$ cat config.mk
export PLATFORM = ihp-sg13g2
export DESIGN_NAME = frac_reduce
export DESIGN_NICKNAME = d
export VERILOG_FILES = /design/src/rtl/frac_reduce.sv
export SDC_FILE = /design/constraint.sdc
export NUM_CORES = 1
export LEC_CHECK = 0
export BUFFER_PORTS_ARGS = -buffer_cell sg13g2_buf_4
export CAP_MARGIN = 30
export CORE_MARGIN = 30
export CORE_UTILIZATION = 23
export DETAILED_ROUTE_END_ITERATION = 7
export PLACE_DENSITY = 0.41
export RECOVER_POWER = 100
export SLEW_MARGIN = 20
export SYNTH_ARGS = -nofsm -noshare
export SYNTH_HDL_FRONTEND = slang
export SYNTH_SLANG_ARGS = --single-unit
$ cat constraint.sdc
create_clock -name clk -period 1.9 [get_ports clk]
set_input_delay 0.095 -clock clk [delete_from_list [all_inputs] [get_ports clk]]
set_output_delay 0.095 -clock clk [all_outputs]
set_load 0.01 [all_outputs]
$ cat src/rtl/frac_reduce.sv
// Fraction reducer: divides num and den by g in parallel with restoring
// shift-subtract division, one quotient bit per cycle, and flags a zero or non-dividing g.
module frac_reduce #(
  parameter int WIDTH = 8
) (
  input  logic             clk,
  input  logic             rst_n,
  input  logic             start,
  input  logic [WIDTH-1:0] num,
  input  logic [WIDTH-1:0] den,
  input  logic [WIDTH-1:0] g,
  output logic             busy,
  output logic             valid,
  output logic [WIDTH-1:0] num_q,
  output logic [WIDTH-1:0] den_q,
  output logic             err,
  output logic             inexact,
  output logic [1:0]       state_dbg
);

  localparam int CW = $clog2(WIDTH + 1);

  typedef enum logic [1:0] {
    IDLE = 2'd0,
    DIV  = 2'd1,
    DONE = 2'd2
  } state_t;

  // Handshake: start is sampled only while busy=0 (IDLE or DONE); valid stays
  // high with stable results until the next accepted start clears it.
  state_t            state, state_nx;
  logic [CW-1:0]     cnt;
  logic [WIDTH-1:0]  gl;
  logic [WIDTH-1:0]  qn, qd;
  logic [WIDTH:0]    rn, rd;
  logic              accept, last;

  logic [WIDTH:0]    rn_sh, rd_sh, rn_nx, rd_nx;
  logic              ge_n, ge_d;
  logic [WIDTH-1:0]  qn_nx, qd_nx;

  assign accept = start && (state != DIV);
  assign last   = (cnt == CW'(WIDTH - 1));

  // State register
  always_ff @(posedge clk) begin
    if (!rst_n) state <= IDLE;
    else        state <= state_nx;
  end

  // Next-state logic
  always_comb begin
    state_nx = state;
    case (state)
      IDLE, DONE: if (accept) state_nx = (g == '0) ? DONE : DIV;
      DIV:        if (last)   state_nx = DONE;
      default:    state_nx = IDLE;
    endcase
  end

  // Output logic decoded from state
  always_comb begin
    busy      = (state == DIV);
    state_dbg = state;
  end

  // One restoring step per operand; R stays below g, so R' fits in WIDTH+1 bits.
  always_comb begin
    rn_sh = {rn[WIDTH-1:0], qn[WIDTH-1]};
    rd_sh = {rd[WIDTH-1:0], qd[WIDTH-1]};
    ge_n  = (rn_sh >= {1'b0, gl});
    ge_d  = (rd_sh >= {1'b0, gl});
    rn_nx = ge_n ? (rn_sh - {1'b0, gl}) : rn_sh;
    rd_nx = ge_d ? (rd_sh - {1'b0, gl}) : rd_sh;
    qn_nx = {qn[WIDTH-2:0], ge_n};
    qd_nx = {qd[WIDTH-2:0], ge_d};
  end

  always_ff @(posedge clk) begin
    if (!rst_n) begin
      cnt     <= '0;
      gl      <= '0;
      qn      <= '0;
      qd      <= '0;
      rn      <= '0;
      rd      <= '0;
      num_q   <= '0;
      den_q   <= '0;
      valid   <= 1'b0;
      err     <= 1'b0;
      inexact <= 1'b0;
    end else if (accept) begin
      cnt     <= '0;
      gl      <= g;
      qn      <= num;
      qd      <= den;
      rn      <= '0;
      rd      <= '0;
      inexact <= 1'b0;
      // A zero divisor completes immediately with forced-zero quotients.
      valid   <= (g == '0);
      err     <= (g == '0);
      if (g == '0) begin
        num_q <= '0;
        den_q <= '0;
      end
    end else if (state == DIV) begin
      cnt <= cnt + CW'(1);
      qn  <= qn_nx;
      qd  <= qd_nx;
      rn  <= rn_nx;
      rd  <= rd_nx;
      if (last) begin
        num_q   <= qn_nx;
        den_q   <= qd_nx;
        inexact <= (rn_nx != '0) || (rd_nx != '0);
        valid   <= 1'b1;
      end
    end
  end

endmodule
==> Yosys cells after proc, flatten, opt, wreduce, memory -nomap -nowiden <==
Index checks and enable logic that the tools add are counted.
{ "word_totals": {"ff_bits": 65, "latchBits": 0, "ramBits": 0, "rom_bits": 0, "inputBits": 27, "wordCells": 59, "n_memories": 0} }
{ "classes": {"n_addsub": 3, "multipliers": 0, "div_mod_pow": 0, "n_lt_le_gt_ge": 2, "eq_ne": 7, "shifts": 0, "mux": 20, "bitwise": 1, "reduce_logical": 14} }
{ "op_table": {"columns": ["cell", "count"], "rows": [
  ["$mux 8", 11],
  ["$ge 9x8->1", 2],
  ["$mux 9", 2],
  ["$reduce_bool 9->1", 2],
  ["$sub 9x8->9", 2],
  ["$logic_not 8->1", 1],
  ["$mux 2", 3],
  ["$ne 2x1->1 const B", 3],
  ["$reduce_and 2->1", 3],
  ["$add 4x1->4 const B", 1],
  ["$eq 4x3->1 const B", 1],
  ["$pmux 2 s2", 1],
  ["$reduce_bool 2->1", 2],
  ["$reduce_or 2->1", 2],
  ["$mux 1", 3],
  ["$reduce_and 3->1", 1],
  ["$eq 2x1->1 const B", 1],
  ["$eq 2x2->1 const B", 1],
  ["$logic_not 2->1", 1],
  ["$ne 2x2->1 const B", 1],
  ["$logic_and 1x1->1", 1],
  ["$logic_or 1x1->1", 1],
  ["$not 1->1", 1]
]} }

==> Depth between registers and ports, before layout <==
Gate-level depths: netlist (run 1).
{ "depth": {"ltp_word": 4, "ltp_mapped": 14} }

==> Worst setup path after synthesis (run 1) <==
OpenSTA, ideal clock, no wires.
{ "synth_path": {"kind": "flip-flop to flip-flop", "start": "register gl[0]", "end": "register inexact", "setup_time_ns": 0.124, "t_arrival_ns": 1.743, "required_ns": 1.776, "path_slack_ns": 0.033, "stages_incl_launch_ff": 15, "path_buffers": 4, "path_cell_list": "dfrbpq_1 -> buf_8 -> nor2b_2 -> a221oi_1 -> a21oi_2 -> o21ai_1 -> buf_2 -> and2_2 -> buf_8 -> a21o_2 -> buf_8 -> a221oi_1 -> or4_1 -> nor4_2 -> a21oi_1"} }
{ "synth_via": {"elab_chain_cells": 4, "word_cells_on_any_way": 9, "classes_between": "add/sub (2); order compare (2); mux (2); reduce/logical (3)"} }
{ "synth_rtl": {"columns": ["item", "line", "source"], "rows": [
  ["start: declaration", "33", "logic [WIDTH-1:0] gl;"],
  ["start signal: assignment", "94", "gl <= g;"],
  ["$sub 9x8->9 (tied with other cells)", "73", "rn_nx = ge_n ? (rn_sh - {1'b0, gl}) : rn_sh;"],
  ["$mux 9, on equally long branches", "73, 74", null],
  ["$reduce_bool 9->1", "116", "inexact <= (rn_nx != '0) || (rd_nx != '0);"],
  ["$logic_or 1x1->1 *", "116", null],
  ["end signal: assignment", "116", null],
  ["end: declaration", "17", "output logic inexact,"]
]} }
Mark *: on every way between the ends. The rest lies on a longest branch, timed or not.
A chain may end at the register's enable or synchronous reset.

==> Worst setup path in the final report (run 1) <==
{ "layout_path": {"start": "register gl[1]", "end": "register inexact"} }
The elaborated chain is that of the path after synthesis.

==> out/results.ini, run 1 <==
[setup_path]
crit_path_end_kind = flip-flop
critPathRequiredTime_ns = 2.07
crit_arrival_ns = 1.97
startpoint_type = flip-flop
path_max_fanout = 4
worstSetupPathType = flip-flop to flip-flop

[floorplanning]
io-pin-count = 49
well_tap_count = 0
die_w_um = 243
initial_core_util = 0.232
die_h_um = 243
die_area_um2 = 58900
fp-row-count = 48
placeableCoreArea_um2 = 33000

[sta]
hold_violations = 0
skew_ns = 0.00466
setup_viol = 0
slew_headroom = 0.839
slew_viol_final = 0
whs_ns = 0.0272
layout_setup_ws_ns = 0.0935
period_share = 0.951
fin_crit_ns = 1.81
rsz0062_at_grt = true
drv_fanout = 1
max_freq_mhz = 554
worst_pin_slew_ns = 0.404

[place]
gp_congestion = 0.516
place_area_um2 = 8870
pre_cts_slack_ns = -0.0481
dp_hpwl_um = 15300
io_buffer_count = 48

[logic_synthesis]
ys_seq_area_frac = 0.415
synthXorXnorAreaFrac = 0.0549
muxShareOfSynthArea = 0.0189
ys_ff_latch = 65
ys_top_cells_by_area = dfrbpq_1, nor2_1, xnor2_1, a21oi_1, a221oi_1
synth_warnings = 1
syn_inst = 544
yosysTopAreaCell = dfrbpq_1
synth_compound_area_frac = 0.162
synth_comb_area_leader = simple AND/OR/NAND/NOR gates
ys_types = 36
synthSimpleGateAreaFrac = 0.270
synth_area_um2 = 7670
syn_area_per_cell_um2 = 14.1
synth_top_area_share = 0.415

[detailed_routing]
drt-wirelength-per-cell_um = 26.6
drtAntennaViolNets = 0
firstDrtPassIters = 5
wl_um = 19200
dr.first_iter.drc_count = 135
vias_per_cell = 5.70
remaining_drc_errors = 0
vias = 4119

[clock_network]
cts_tree = done
clock_tree.root_cell = buf_8
clkTransAtPathRegs_ns = 0.03
numClockSinks = 65
insertion_delay_ns = 0.29
cts_buffers = 17
cts_max_path_buffers = 2
cts_htree_levels = 4

[final_layout]
stdcell_area_um2 = 9860
area_growth_pct = 28.5
fill_cells = 2275
drive_gt1_frac = 0.0928
diodes = 0
nNetsFinal = 736

[power]
internal_power_w = 0.00349
power_w = 0.00442
p_seq_frac = 0.447
netSwitchingFraction = 0.211
comb_power_share = 0.139
ir_drop_mv = 9.43
leakage_nw = 1490
p_per_area_nw_per_um2 = 449
clockPowerShare = 0.414
p_sw_w = 0.000935

[min_path]
hp-class = input pin to flip-flop

[global_routing]
antenna_found_initial = 0
grt_max_degree = 17
grt_pass1_vias = 4266
use_metal4 = 0
use_metal2 = 0.102
busiest_layer = Metal2
grt_pass1_wl_um = 29200
metal3_usage = 0.0768
grt.total_usage = 0.0441
grt_overflow_total = 0

[run_status]
violations = fanout limit
outcome = finished with violations

[flow_run]
max_cap_viol_count = 0

[stage by stage]
| step | cells | util | setup TNS (ns) |
|---|---|---|---|
| final | 722 | 0.299 | 0 |
| after global routing | 722 | 0.299 | -0.183 |
| after CTS | 711 | 0.299 | 0 |
| after detailed placement | 669 | 0.269 | -0.0481 |
| after global placement | 669 | 0.269 | -0.0398 |
| after floorplan | 608 | - | 0 |
[registers in the layout (all words and copies together) (netlist names)]
register   flops
cnt            4
den_q          8
err            1
gl             8
inexact        1
num_q          8
qd             8
qn             8
rd             8
rn             8
state_dbg      2
valid          1
[critical path: stages, from the launching register on]
cell	delay, ns
dfrbpq_2	0.18
nor2b_2	0.08
a221oi_1	0.23
nand4_1	0.23
a21oi_2	0.16
nor4_2	0.06
nor4_2	0.18
xnor2_1	0.15
nand3_1	0.17
nor4_2	0.15
a21oi_1	0.08
[Yosys cell counts, drive strengths merged]
cell type / count
a21oi: 39
tiehi: 1
nor2: 75
a221oi: 21
a21o: 3
nand2b: 12
xor2: 5
inv: 33
or3: 3
nor4: 8
nand2: 38
mux2: 8
dfrbpq: 65
nand3b: 3
and4: 2
nor2b: 34
a22oi: 23
xnor2: 24
and3: 1
buf: 49
o21ai: 32
nor3: 31
or2: 3
nand4: 4
nand3: 18
or4: 2
and2: 7
[path summary, 6_finish.rpt]
kind	start	end	slack, ns	cells past startpoint
setup / recovery	gl[1]	inexact	0.09	10
hold / removal	num[3]	qn[3]	0.03	3
setup reg to reg	gl[1]	inexact	0.09	10
hold reg to reg	valid	valid	0.30	2
[layout make-up]
class                           instances  area, um2  area share
Clock buffer                           17        749      0.0760
Clock inverter                         15       81.6     0.00828
Inverter                               33        180      0.0182
Multi-Input combinational cell        396       3930       0.398
Sequential cell                        65       3190       0.324
Tie cell                               65        472      0.0478
Timing Repair Buffer                  131       1260       0.128
[logic make-up (layout without fill, tap and decap cells)]
family,count (synthesis),count (layout)
muxes,8,8
AOI/OAI and AO/OA,118,118
other,1,65
DFF,65,65
and+or+nand+nor,241,241
buffers and inverters,82,196
xor gates and xnor gates,29,29
[cell usage in the layout (no fill, tap or decap), drive strengths merged, types with 9 or more instances in the layout]
cell type and instances:
a22oi 23, buf 137, tiehi 65, dlygate4sd3 9
nand2b 12, dfrbpq 65, nor2 75, a21oi 39
o21ai 32, nand2 38, nor3 31, xnor2 24
nor2b 34, nand3 18, a221oi 21, inv 48
[routing by layer]
| metal | vias up | routed length, um |
|---|---|---|
| Metal1 | 2188 | - |
| Metal2 | 1864 | 9740 |
| Metal3 | 67 | 9070 |
| Metal4 | 0 | 381 |
| Metal5 | - | 0 |
[power groups by stage]
stage	Clock (W)	Combinational [W]	Sequential [W]
floorplan	0	0.000454	0.00196
global placement	0	0.000582	0.00199
detailed placement	0	0.000581	0.00199
CTS	0.00187	0.000598	0.00198
global route	0.00194	0.000685	0.00198
finish	0.00183	0.000616	0.00198
[timing repair]
item | 4_1_cts | 5_1_grt
setup endpoints to repair | 1 | 4
hold buffers | 8 | 1
pin swaps | 4 | 11
endpoints found under the hold margin | 8 | 1
gates resized for setup | 1 | 12
setup buffers | 2 | 10
Note: power is estimated with default switching activity, not from simulation.
==> run 2: changes to the inputs <==
--- a/config.mk
+++ b/config.mk
@@ -5,12 +5,13 @@
 export SDC_FILE = /design/constraint.sdc
 export NUM_CORES = 1
 export LEC_CHECK = 0
+export ABC_AREA = 1
 export BUFFER_PORTS_ARGS = -buffer_cell sg13g2_buf_4
 export CAP_MARGIN = 30
 export CORE_MARGIN = 30
 export CORE_UTILIZATION = 23
 export DETAILED_ROUTE_END_ITERATION = 7
-export PLACE_DENSITY = 0.41
+export PLACE_DENSITY = 0.42
 export RECOVER_POWER = 100
 export SLEW_MARGIN = 20
 export SYNTH_ARGS = -nofsm -noshare
==> run 2 against run 1 <==
Net effect: core utilization is 1.2 points higher; global-route usage is 0.11 points lower; routed wire length is 16% lower; clock skew is 0.0014 ns higher; die area is 11% lower; the flow still finishes with violations (fanout limit); largest cell class is now sequential cells; maximum frequency is 0.30% higher.
==> out/results.ini, run 2 <==
[logic_synthesis]
ys_ff_latch = 65  ; unchanged
ys_top_cells_by_count = nand2_1, dfrbpq_1, nor2_1
synth_area_um2 = 6540  ; -15%
synth_top_area_share = 0.487  ; +0.0719
syn_area_per_cell_um2 = 14.4  ; +2.1%
syn_inst = 454  ; -17%
yosysMostFrequentCell = nand2_1
ys_seq_area_frac = 0.487  ; +0.0719
ys_types = 24  ; -33%
yosysTopAreaCell = dfrbpq_1
synth_warnings = 1  ; unchanged
ys_top_cells_by_area = dfrbpq_1, nand2_1, nor2_1, o21ai_1, a21oi_1
synth_flop_cell = dfrbpq_1

[detailed_routing]
wl_metal4_um = 388  ; +1.8%
dr.first_iter.drc_count = 137  ; +1.5%
vias_per_cell = 5.52  ; -3.3%
drtAntennaViolNets = 0  ; unchanged
wl_metal3_um = 7420  ; -18%
wl_um = 16100  ; -16%
firstDrtPassIters = 4  ; -1
remaining_drc_errors = 0  ; unchanged
metal2Wirelength_um = 8330  ; -15%
drt-wirelength-per-cell_um = 25.8  ; -3.0%
vias = 3454  ; -16%

[clock_network]
clock_tree.root_cell = buf_8
cts_buffers = 17  ; unchanged
numClockSinks = 65  ; unchanged
cts_max_path_buffers = 2  ; unchanged
cts_htree_levels = 4  ; unchanged
insertion_delay_ns = 0.30  ; about the same
cts_tree = done
clkTransAtPathRegs_ns = 0.03  ; about the same

[final_layout]
drive_gt1_frac = 0.112  ; +0.0190
area_growth_pct = 32.8
nNetsFinal = 640  ; -13%
diodes = 0  ; unchanged
instances_no_fill = 626  ; -13%
final_cell_mix = nand2_1, tiehi, inv_1
layout_commonest_cell = nand2_1

[place]
gp_congestion = 0.506  ; -1.9%
dp_hpwl_um = 12700  ; -17%
place_inst = 580  ; -13%
io_buffer_count = 48  ; unchanged

[setup_path]
critPathRequiredTime_ns = 2.09  ; +0.02 ns
worstSetupPathType = flip-flop to flip-flop
crit_arrival_ns = 1.99  ; +0.02 ns
startpoint_type = flip-flop
path_max_fanout = 5  ; +1
crit_path_end_kind = flip-flop
r2r_slack_ns = 0.1  ; about the same

[global_routing]
antenna_found_initial = 0  ; unchanged
grt_max_degree = 17  ; unchanged
grt_pass1_vias = 3609  ; -15%
grt.total_usage = 0.0430  ; -0.00110
grt_overflow_total = 0  ; unchanged
grt_pass1_wl_um = 24500  ; -16%

[power]
clockPowerShare = 0.409  ; -0.005
p_per_area_nw_per_um2 = 515  ; +15%
internal_power_w = 0.00350  ; +0.34%
ir_drop_mv = 6.68  ; -29%
netSwitchingFraction = 0.217  ; +0.00557
comb_power_share = 0.146  ; +0.007
p_sw_w = 0.000970  ; +3.7%
leakage_nw = 1240  ; -17%
p_seq_frac = 0.445  ; -0.002

[run_status]
violations = fanout limit
outcome = finished with violations

[floorplanning]
well_tap_count = 0  ; unchanged
die_area_um2 = 52300  ; -11%
io-pin-count = 49  ; unchanged
die_h_um = 229  ; -5.8%
die_w_um = 229  ; -5.8%
initial_core_util = 0.234  ; +0.00162
fp-row-count = 44  ; -8.3%
placeableCoreArea_um2 = 27900  ; -15%

[min_path]
hp-class = input pin to flip-flop

[sta]
worst_pin_slew_ns = 0.308  ; -0.0962 ns
fin_crit_ns = 1.80  ; -0.00540 ns
tns_ns = 0  ; unchanged
skew_ns = 0.00604  ; +0.00138 ns
rsz0062_at_grt = true
slew_headroom = 0.877  ; +0.0384
hold_violations = 0  ; unchanged
drv_fanout = 1  ; unchanged
slew_viol_final = 0  ; unchanged
whs_ns = 0.0142  ; -0.0130 ns
period_share = 0.948  ; -0.00284
setup_viol = 0  ; unchanged
max_freq_mhz = 555  ; +0.30%

[flow_run]
max_cap_viol_count = 0  ; unchanged

run 2: through the flow:
step                setup slack [ns]  total power, W   util  instance area (um2)
finish                        0.0989         0.00447  0.311                 8680
global route                 -0.0532         0.00467  0.311                 8680
CTS                           0.0370         0.00449  0.314                 8760
detailed placement          -0.00868         0.00261  0.279                 7780
global placement             0.00131         0.00261  0.279                 7780
floorplan                      0.288         0.00243      -                 7000
run 2: metal layers:
| metal | track usage | up-vias | share of wire |
|---|---|---|---|
| Metal2 | 0.0995 | 1574 | 0.52 |
| Metal1 | - | 1832 | - |
| Metal5 | 0 | - | 0 |
| Metal3 | 0.0733 | 48 | 0.46 |
| Metal4 | 0.00202 | 0 | 0.024 |
run 2: power groups by stage:
stage	registers, W	logic, W	clock network [W]
final	0.00199	0.000652	0.00183
after global routing	0.00200	0.000738	0.00193
after CTS	0.00199	0.000625	0.00187
after detailed placement	0.00201	0.000606	0
after global placement	0.00201	0.000606	0
after floorplan	0.00199	0.000434	0
run 2: final timing paths:
kind	from	to	cells past startpoint
min reg2reg	valid	valid	2
max reg2reg	gl[0]	inexact	19
max	gl[0]	inexact	19
min	g[2]	gl[2]	3
run 2: cells by family after synthesis:
family	Yosys count	share of synthesized area
AND/OR/NAND/NOR	191	0.237
other	1	0.00111
XOR/XNOR	20	0.0444
buffers and inverters	74	0.0724
flip-flops	65	0.487
AO/OA/AOI/OAI	103	0.158
run 2: cell type report:
type                    instances  area [um2]
fillers                      1923       19300
multi-input cells             314        2890
inverters                      52         296
flip-flops and latches         65        3190
clock buffers                  17         749
clock inverters                15        81.6
tie cells                      65         472
repair buffers                 98        1010
run 2: timing repair:
| item | CTS | global route |
|---|---|---|
| hold endpoints to repair | 8 | 0 |
| resized for setup | 1 | 14 |
| endpoints found under the setup margin | 1 | 2 |
| setup buffers | 0 | 5 |
| hold buffers | 9 | 0 |
| pin swaps | 0 | 8 |
run 2: critical path, cell delays in order, from the launching register on:
cell and delay (ns):
dfrbpq_2 0.20, inv_4 0.04, nor2_2 0.06, o21ai_1 0.11, nand2_1 0.07, nand2_2 0.06
nand2_2 0.04, nand2_2 0.06, nand2_2 0.04, nand2_2 0.06, nand2_2 0.05, nand3_1 0.14
nand3_1 0.10, nand3_1 0.10, buf_4 0.12, o21ai_1 0.14, nand2_1 0.09, nor2_2 0.06
nor2b_1 0.10, nor2b_1 0.03
